==> src/rtl/imem_loader.sv <==
// Program loader: synchronises an async byte stream, packs little-endian 32-bit words
// into imem write pulses, and holds the core in reset until the load finishes.
module imem_loader #(
  parameter int NUM_WORDS   = 64,
  parameter int SYNC_STAGES = 2
) (
  input  logic        clk,
  input  logic        rst_n,
  input  logic        load_req,
  input  logic [7:0]  byte_in,
  input  logic        byte_strobe,
  output logic [31:0] imem_wr_data,
  output logic        imem_wr_en,
  output logic        cpu_rst_n,
  output logic        loading,
  output logic [7:0]  word_count,
  output logic        load_done
);

  typedef enum logic [1:0] {IDLE, LOAD, RUN} state_t;

  localparam logic [7:0] NUM_W8 = 8'(NUM_WORDS);

  state_t                 state_q, state_d;
  logic [SYNC_STAGES-1:0] req_sync_q, stb_sync_q;
  logic                   req_prev_q, stb_prev_q;
  logic [1:0]             idx_q, idx_d;
  logic [23:0]            asm_q, asm_d;
  logic [31:0]            wr_data_q, wr_data_d;
  logic                   wr_en_q, wr_en_d;
  logic [7:0]             cnt_q, cnt_d;

  logic load_req_s, strobe_s, byte_evt, load_req_rise;

  assign load_req_s    = req_sync_q[SYNC_STAGES-1];
  assign strobe_s      = stb_sync_q[SYNC_STAGES-1];
  assign byte_evt      = strobe_s & ~stb_prev_q;
  assign load_req_rise = load_req_s & ~req_prev_q;

  always_ff @(posedge clk or negedge rst_n) begin
    if (!rst_n) begin
      req_sync_q <= '0;
      stb_sync_q <= '0;
      req_prev_q <= 1'b0;
      stb_prev_q <= 1'b0;
      state_q    <= IDLE;
      idx_q      <= 2'd0;
      asm_q      <= 24'd0;
      wr_data_q  <= 32'd0;
      wr_en_q    <= 1'b0;
      cnt_q      <= 8'd0;
    end else begin
      req_sync_q <= {req_sync_q[SYNC_STAGES-2:0], load_req};
      stb_sync_q <= {stb_sync_q[SYNC_STAGES-2:0], byte_strobe};
      req_prev_q <= load_req_s;
      stb_prev_q <= strobe_s;
      state_q    <= state_d;
      idx_q      <= idx_d;
      asm_q      <= asm_d;
      wr_data_q  <= wr_data_d;
      wr_en_q    <= wr_en_d;
      cnt_q      <= cnt_d;
    end
  end

  // The write pulse and count are registered together, so a pulse launched on the
  // last accepted byte always completes even if the state leaves LOAD next edge.
  always_comb begin
    state_d   = state_q;
    idx_d     = idx_q;
    asm_d     = asm_q;
    wr_data_d = wr_data_q;
    wr_en_d   = 1'b0;
    cnt_d     = cnt_q;
    case (state_q)
      IDLE: begin
        if (load_req_s) begin
          state_d = LOAD;
          idx_d   = 2'd0;
          cnt_d   = 8'd0;
        end
      end
      LOAD: begin
        if (!load_req_s || cnt_q == NUM_W8) begin
          state_d = RUN;
        end else if (byte_evt) begin
          idx_d = idx_q + 2'd1;
          case (idx_q)
            2'd0: asm_d[7:0]   = byte_in;
            2'd1: asm_d[15:8]  = byte_in;
            2'd2: asm_d[23:16] = byte_in;
            default: begin
              wr_data_d = {byte_in, asm_q};
              wr_en_d   = 1'b1;
              cnt_d     = cnt_q + 8'd1;
            end
          endcase
        end
      end
      RUN: begin
        if (load_req_rise) begin
          state_d = LOAD;
          idx_d   = 2'd0;
          cnt_d   = 8'd0;
        end
      end
      default: state_d = IDLE;
    endcase
  end

  assign imem_wr_data = wr_data_q;
  assign imem_wr_en   = wr_en_q;
  assign cpu_rst_n    = (state_q == RUN);
  assign loading      = (state_q == LOAD);
  assign load_done    = (state_q == RUN);
  assign word_count   = cnt_q;

endmodule

==> config.mk <==
export PLATFORM = ihp-sg13g2
export DESIGN_NAME = imem_loader
export DESIGN_NICKNAME = d
export VERILOG_FILES = /design/src/rtl/imem_loader.sv
export SDC_FILE = /design/constraint.sdc
export NUM_CORES = 1
export LEC_CHECK = 0
export BUFFER_PORTS_ARGS = -buffer_cell sg13g2_buf_1
export CORE_MARGIN = 20
export CORE_UTILIZATION = 49
export DETAILED_ROUTE_END_ITERATION = 6
export PLACE_DENSITY = 0.74
export SETUP_SLACK_MARGIN = 0.2
export SLEW_MARGIN = 0
export SYNTH_ARGS = -nofsm -noshare
export SYNTH_HDL_FRONTEND = slang
export SYNTH_SLANG_ARGS = --single-unit
==> constraint.sdc <==
create_clock -name clk -period 1.25 [get_ports clk]
set_clock_uncertainty 0.05 [all_clocks]
set_input_delay 0.0625 -clock clk [delete_from_list [all_inputs] [get_ports clk]]
set_output_delay 0.0625 -clock clk [all_outputs]
set_load 0.005 [all_outputs]
==> results.yml, run 1 <==
run_status:
  outcome: "finished with violations"
  violations: "hold timing, fanout limit"
placement:
  gp_congestion: 0.498
  dp.cells: 298
  io_buffers: 55
  dp_hpwl_um: 6760
setup_path:
  required_ns: 1.41
  crit_fanout: 4
  worst-setup-path-type: "reg -> reg"
  end_kind: "register"
  r2r_start: "state_q[1]"
  crit_start: "state_q[1]"
  start_kind: "register"
  worstPathArrival_ns: 1.40
sta:
  finalMaxSlewViolations: 0
  setup_viol: 0
  period_needed_ns: 1.24
  rsz0062_at_grt: "true"
  period_share_pct: 99.1
  setup_tns_ns: 0
  max_freq_mhz: 807
  drv_fanout: 1
  maxSlewHeadroom_pct: 91.5
  hold_viol: 4
  whs_ns: -0.0844
  worst_slew_pin_slew_ns: 0.214
grt:
  grt_pass1_vias: 2131
  gr-total-overflow: 0
  grt_pass1_wl_um: 14300
  grt_antenna_before_repair: 0
  grt_max_degree: 17
  grt.total_usage_pct: 6.14
floorplan:
  fp.dieW_um: 146
  die_y_um: 146
  io_pins: 56
  taps: 0
  core_region_area_sq_mm: 0.0108
  start_util_pct: 51.1
  num_rows: 27
  die_area_sq_mm: 0.0213
power_and_ir_drop:
  power_frac_clock_pct: 27.4
  switching_share_pct: 16.9
  ir_worst_vdd_mv: 7.69
  power_leakage_nw: 276
  powerDensity_mw_per_mm2: 847
  p_comb_share_pct: 12.2
  intPower_mw: 5.15
  pwr-share-seq_pct: 60.3
  p_total_mw: 6.20
  switchingPower_mw: 1.05
logic_synthesis:
  synth_top_area_share_pct: 66.7
  synth_area_per_cell_sq_um: 26.2
  yosys.area_share.simple_pct: 7.81
  synthesis.area_sq_mm: 0.00551
  synth_mux_area_share_pct: 18.5
  seq_area_frac_synth_pct: 66.7
  ys_types: 29
  synthXorXnorAreaFrac_pct: 0
  synth_comb_area_leader: "multiplexers"
  synth-main-ff-cell: "dfrbpq_1"
  ys_warn_count: 1
  synth_top_area_cell: "dfrbpq_1"
  synth_nets: 222
  synth_commonest_cells: "dfrbpq_1 (75), mux2_1 (56), o21ai_1 (13)"
  synth.most_common_cell: "dfrbpq_1"
  synth_cells: 210
  synth_seq_cells: 75
  synth.area.top_cells: "dfrbpq_1 (67%), mux2_1 (18%), o21ai_1 (2.1%)"
  synth_compound_area_share_pct: 3.79
finish:
  post-route-util_pct: 67.9
  layout-drive-gt1-share_pct: 17.5
  syn2layout_area_growth_pct: 32.9
  antenna-diode-count: 0
  layout.nets: 365
  fin_cells: 366
clock_network:
  cts_tree: "built"
  path_clk_slew_ns: 0.03
  cts_inserted_buffers: 17
  holdBufCountCts: 9
  clock_latency_ns: 0.33
  clock_path_buffers: 2
  htree_levels: 4
  ctsRootBufferMaster: "buf_4"
  clock-sinks: 75
min_path:
  min_from: "byte_in[7]"
  hold_path_class: "in -> reg"
detailed_routing:
  vias_per_cell: 5.58
  drc_errors: 0
  num_vias: 2042
  drtIter0Drc: 86
  wirelength_um: 9410
  wire_per_inst_um: 25.7
  drtAntennaViolNets: 0
  dr.pass1.iters: 4
run:
  cap_violations: 0
[registers in the layout (all words and copies together), names as in the netlist]
register	cells
imem_wr_en	1
idx_q	2
stb_prev_q	1
word_count	8
asm_q	24
stb_sync_q	2
state_q	2
req_prev_q	1
imem_wr_data	32
req_sync_q	2
[layout by cell type (no fill, tap or decap), types with 2 or more instances in the layout]
cell type        n
buf_16           4
buf_2           12
o21ai_1         13
nor3_2           4
dlygate4sd3_1    9
nand3_1          5
buf_8           27
buf_4            2
nand2_2          4
buf_1          103
a21oi_2          3
mux2_1          56
nor2_1           4
nand4_1          2
dfrbpq_2         3
dfrbpq_1        72
nor2b_1          3
inv_1           12
a21o_1           3
nand2_1          6
nand2b_1         4
and2_1           2
or4_1            2
[power groups by stage]
stage / combinational, mW / clock (mW) / sequential [mW]
after floorplan: 0.353 / 0 / 3.75
after global placement: 0.486 / 0 / 3.77
after detailed placement: 0.505 / 0 / 3.78
after CTS: 0.590 / 1.73 / 3.75
after global routing: 0.826 / 1.82 / 3.76
final: 0.758 / 1.70 / 3.74
[metrics by stage]
| step | worst slack [ns] | instance area [sq um] | hold slack, ns |
|---|---|---|---|
| 6_report | 0.0108 | 7320 | -0.0844 |
| 5_1_grt | -0.0536 | 7320 | -0.106 |
| 4_1_cts | 0.0212 | 7000 | -0.0926 |
| 3_5_place_dp | -0.0590 | 6200 | 0.0977 |
| 3_3_place_gp | 0.0217 | 6200 | 0.0976 |
| 2_1_floorplan | -0.0440 | 5610 | 0.0447 |
[cell type report]
cell class / instances / area [sq um]
multi-input combinational: 120 / 1690
clock inverter: 5 / 27.2
sequential: 75 / 3680
timing repair buffer: 130 / 1390
inverter: 9 / 67.1
clock buffer: 27 / 464
fill: 480 / 3460
[worst paths after layout]
check | endpoint | slack, ns | cells after the start
min in group asynchronous | imem_wr_data[21] | 0.02 | 1
min | asm_q[23] | -0.08 | 2
max in group asynchronous | req_sync_q[1] | 0.78 | 3
max reg2reg | asm_q[15] | 0.01 | 7
min reg2reg | req_sync_q[1] | 0.14 | 0
max | asm_q[15] | 0.01 | 7
[kinds of logic after synthesis]
kind of cell,count (synthesis)
flip-flops,75
multiplexers,56
AND/OR/NAND/NOR,43
AO/OA/AOI/OAI,21
buffers and inverters,15
[worst max-delay path, stage by stage (launching register included)]
cell	delay, ns
dfrbpq_1	0.17
nand2b_2	0.15
inv_8	0.03
and4_1	0.16
nand2_2	0.11
nor3_2	0.13
buf_2	0.15
mux2_1	0.17
[per-layer routing]
metal | wire (um) | track usage (%)
Metal3 | 3940 | 9.49
Metal2 | 5340 | 15.8
Metal4 | 129 | 0
Metal5 | 0 | 0
[what timing repair did]
action / 4_1_cts / 5_1_grt
pin swaps: 6 / 7
setup buffers: 11 / 16
resized for setup: 12 / 24
setup endpoints to repair: 65 / 70
hold endpoints to repair: 34 / 4
Note: power is estimated with default switching activity, not from simulation.
==> inputs of run 2 (changes only) <==
MAX_ROUTING_LAYER = Metal4   (was default)
==> results.yml, run 2 (synthesis gave the netlist of run 1 again) <==
detailed_routing:
  num_vias: 2050
  wire_per_inst_um: 26.1
  vias_per_cell: 5.59
  wirelength_um: 9570
  dr.pass1.iters: 5
  drtAntennaViolNets: 0
  drtIter0Drc: 129
  wl_metal4_um: 242
  wl_metal2_um: 5330
  dr_wl_metal3_um: 4000
  drc_errors: 0
floorplan:
  fp.dieW_um: 146
  num_rows: 27
  taps: 0
  die_y_um: 146
  start_util_pct: 51.1
  io_pins: 56
  core_region_area_sq_mm: 0.0108
  die_area_sq_mm: 0.0213
clock_network:
  cts_tree: "built"
  ctsRootBufferMaster: "buf_4"
  clock-sinks: 75
  cts_inserted_buffers: 17
  holdBufCountCts: 9
  clock_path_buffers: 2
  htree_levels: 4
  clock_latency_ns: 0.33
  path_clk_slew_ns: 0.03
placement:
  io_buffers: 55
  dpl-instance-area_sq_mm: 0.00620
  gp_congestion: 0.614
  place_ws_ns: -0.0590
  dp_hpwl_um: 6760
finish:
  largest_reg_flops: 32
  layout_common_cells: "buf_1 (103), dfrbpq_1 (72), mux2_1 (56)"
  stdcell_area_sq_mm: 0.00734
  layout.nets: 366
  regArea_sq_mm: 0.00368
  post-route-util_pct: 68.1
  multiInputGateArea_sq_mm: 0.00169
  mostFrequentLayoutCell: "buf_1"
  syn2layout_area_growth_pct: 33.3
  antenna-diode-count: 0
  layout-drive-gt1-share_pct: 17.7
  fillers: 474
sta:
  period_share_pct: 99.2
  worst_slew_pin_slew_ns: 0.210
  hold_viol: 4
  maxSlewHeadroom_pct: 91.6
  finalMaxSlewViolations: 0
  whs_ns: -0.0852
  rsz0062_at_grt: "true"
  period_needed_ns: 1.24
  drv_fanout: 1
  setup_viol: 0
  max_freq_mhz: 806
  worst_slack_ns: 0.00985
run_status:
  outcome: "finished with violations"
  violations: "hold timing, fanout limit"
setup_path:
  crit_fanout: 4
  end_kind: "register"
  start_kind: "register"
  required_ns: 1.41
  r2r_slack_ns: 0.01
  worstPathArrival_ns: 1.40
  worst-setup-path-type: "reg -> reg"
run:
  cap_violations: 0
power_and_ir_drop:
  powerDensity_mw_per_mm2: 845
  power_leakage_nw: 276
  p_total_mw: 6.20
  ir_worst_vdd_mv: 7.74
grt:
  grt.total_usage_pct: 8.53
  grt_pass1_vias: 2142
  grt_max_degree: 17
  grt_antenna_before_repair: 0
  grt_pass1_wl_um: 14300
  gr-total-overflow: 0
min_path:
  hold_path_class: "in -> reg"
[run 2: cell types whose count changed in the layout (fill, tap and decap cells not counted), sizes merged]
| cell | before | now |
|---|---|---|
| buf | 148 | 149 |
[run 2: area by class of cell]
class,instances,share of cell area (%)
Clock buffer,27,6.33
Clock inverter,5,0.371
Inverter,9,0.914
Multi-Input combinational cell,120,23.1
Sequential cell,75,50.1
Timing Repair Buffer,131,19.2
[run 2: worst paths after layout]
path | depth (start not counted) | to | startpoint
setup / recovery | 7 | asm_q[15] | state_q[1]
hold / removal | 2 | asm_q[23] | byte_in[7]
setup reg to reg | 7 | asm_q[15] | state_q[1]
hold reg to reg | 0 | req_sync_q[1] | req_sync_q[0]
max in group asynchronous | 3 | req_sync_q[1] | rst_n
min in group asynchronous | 1 | imem_wr_data[21] | rst_n
[run 2: routing by layer]
| metal | global-route usage (%) | part of all wire, % | up-vias |
|---|---|---|---|
| Metal1 | - | - | 1099 |
| Metal2 | 15.8 | 56 | 917 |
| Metal3 | 9.51 | 42 | 34 |
| Metal4 | 0 | 2.5 | 0 |
| Metal5 | - | 0 | - |
[run 2: repair_timing]
action | CTS | global route
setup buffers | 11 | 17
gates cloned | 0 | 0
hold endpoints to repair | 34 | 4
pin swaps | 6 | 7
resized for setup | 12 | 25
endpoints found under the setup margin | 65 | 70
[run 2: power by group]
part           switching (mW)  total (mW)  internal (mW)
registers              0.0997        3.74           3.64
logic                   0.315       0.763          0.448
clock network           0.632        1.70           1.06
[run 2: through the flow]
stage	std cells	hold WS, ns	TNS (ns)
after floorplan	210	0.0447	-0.531
after global placement	298	0.0976	0
after detailed placement	298	0.0977	-0.326
after CTS	350	-0.0926	0
after global routing	367	-0.106	-0.968
final	367	-0.0852	0
[run 2: worst max-delay path: stages, from the launching register on]
cell	delay, ns
dfrbpq_1	0.17
nand2b_2	0.15
inv_8	0.03
and4_1	0.16
nand2_2	0.10
nor3_2	0.13
buf_2	0.15
mux2_1	0.17
==> inputs of run 3 (changes only) <==
GPL_TIMING_DRIVEN = 0   (was default)
==> results.yml, run 3 (synthesis gave the netlist of run 1 again) <==
run_status:
  outcome: "finished with violations"
  violations: "fanout limit, setup timing"
detailed_routing:
  num_vias: 2061
  drc_errors: 0
  drtIter0Drc: 92
  wl_metal2_um: 5600
  wirelength_um: 10300
  dr_wl_metal3_um: 4570
  vias_per_cell: 5.71
  top_layer_used: "Metal4"
  drtAntennaViolNets: 0
  dr.pass1.iters: 4
  wire_per_inst_um: 28.5
  wl_metal4_um: 120
grt:
  grt_pass1_wl_um: 15800
  grt_antenna_before_repair: 0
  grt_max_degree: 17
  gr-total-overflow: 0
  grt.total_usage_pct: 9.46
  grt_pass1_vias: 2274
placement:
  dp.cells: 284
  gp_congestion: 0.609
  io_buffers: 55
  dp_hpwl_um: 6900
  dpl-instance-area_sq_mm: 0.00615
floorplan:
  io_pins: 56
  core_region_area_sq_mm: 0.0108
  num_rows: 27
  start_util_pct: 51.1
  die_y_um: 146
  die_area_sq_mm: 0.0213
  taps: 0
  fp.dieW_um: 146
sta:
  setup_viol: 57
  period_share_pct: 104
  whs_ns: 0.0581
  max_freq_mhz: 769
  maxSlewHeadroom_pct: 90.6
  period_needed_ns: 1.30
  setup_tns_ns: -1.77
  hold_viol: 0
  worst_slack_ns: -0.0499
  worst_slew_pin_slew_ns: 0.236
  drv_fanout: 1
  finalMaxSlewViolations: 0
  rsz0062_at_grt: "true"
power_and_ir_drop:
  intPower_mw: 5.25
  pwr-share-seq_pct: 59.2
  power_leakage_nw: 271
  powerDensity_mw_per_mm2: 828
  p_comb_share_pct: 14.0
  switchingPower_mw: 1.09
  power_frac_clock_pct: 26.8
  switching_share_pct: 17.2
  p_total_mw: 6.35
  ir_worst_vdd_mv: 11.5
clock_network:
  cts_inserted_buffers: 17
  clock_latency_ns: 0.33
  htree_levels: 4
  clock-sinks: 75
  clock_path_buffers: 2
  ctsRootBufferMaster: "buf_4"
  path_clk_slew_ns: 0.04
  cts_tree: "built"
setup_path:
  worst-setup-path-type: "reg -> reg"
  crit_fanout: 5
  r2r_start: "word_count[0]"
  required_ns: 1.41
  critPathMaxStageDelay_ns: 0.20
  r2r_cells: 10
  crit_path_frequent_cell: "buf_8"
  start_kind: "register"
  worstPathArrival_ns: 1.46
  end_kind: "register"
  slowest_stage: "dfrbpq_2"
  worstPathCellList: "buf_8 -> nor4_2 -> nand4_1 -> buf_1 -> buf_2 -> buf_8 -> buf_8 -> a21oi_2 -> buf_2 -> o21ai_1"
  r2r_slack_ns: -0.05
  r2r_end: "word_count[2]"
finish:
  fin_cells: 361
  largest_reg_flops: 32
  stdcell_area_sq_mm: 0.00766
  antenna-diode-count: 0
  fillers: 418
  layout-drive-gt1-share_pct: 21.9
  multiInputGateArea_sq_mm: 0.00170
  mostFrequentLayoutCell: "buf_1"
  layout.nets: 362
  syn2layout_area_growth_pct: 39.2
  regArea_sq_mm: 0.00369
  layout_common_cells: "buf_1 (87), dfrbpq_1 (68), mux2_1 (56)"
min_path:
  hold_path_class: "in -> async"
run:
  cap_violations: 0
[run 3: cell types whose count changed in the layout (fill, tap and decap cells not counted)]
cell	change
buf_8	+8
dlygate4sd3_1	+1
dfrbpq_2	+4
buf_16	+6
nand2_2	+1
buf_4	-1
buf_1	-16
dfrbpq_1	-4
nand2_1	-1
buf_2	-4
[run 3: worst max-delay path: cells and delay by family, from the launching register on]
| kind | cells | cell delay (ns) |
|---|---|---|
| and+or+nand+nor | 2 | 0.24 |
| DFF | 1 | 0.20 |
| AOI/OAI and AO/OA | 2 | 0.18 |
| buffers and inverters | 6 | 0.54 |
[run 3: worst max-delay path by stage]
stage	depth (start not counted)	end	from
global placement	1	req_sync_q[0]	rst_n
CTS	9	asm_q[10]	state_q[1]
global route	12	word_count[2]	state_q[1]
floorplan	7	asm_q[10]	state_q[1]
detailed placement	9	imem_wr_data[30]	word_count[0]
finish	10	word_count[2]	word_count[0]
[run 3: through the flow]
stage          util [%]  setup WS, ns
2_1_floorplan         -       -0.0440
3_3_place_gp       55.7        -0.836
3_5_place_dp       57.0        -0.923
4_1_cts            69.5       -0.0343
5_1_grt            71.1        -0.124
6_report           71.1       -0.0499
[run 3: what timing repair did]
item | 4_1_cts | 5_1_grt
hold buffers | 9 | 1
setup endpoints to repair | 70 | 72
cloned | 0 | 0
setup buffers | 31 | 6
endpoints found under the hold margin | 34 | 4
resized for setup | 57 | 17
pin swaps | 16 | 12
[run 3: layout make-up]
type / instances / area share (%)
sequential: 75 / 48.1
multi-input combinational: 120 / 22.2
buffer: 6 / 2.49
inverter: 9 / 0.876
clock buffer: 25 / 5.87
clock inverter: 5 / 0.355
timing repair buffer: 121 / 20.1
[run 3: power by group through the flow]
stage	combinational (mW)	sequential (mW)	clock (mW)
after floorplan	0.353	3.75	0
after global placement	0.470	3.79	0
after detailed placement	0.507	3.79	0
after CTS	0.831	3.75	1.72
after global routing	0.936	3.78	1.82
final	0.886	3.76	1.70
[run 3: per-layer routing]
metal   up-vias  track usage (%)
Metal3       35             10.7
Metal4        0           0.0433
Metal1     1098                -
Metal2      928             17.3
Metal5        -                -
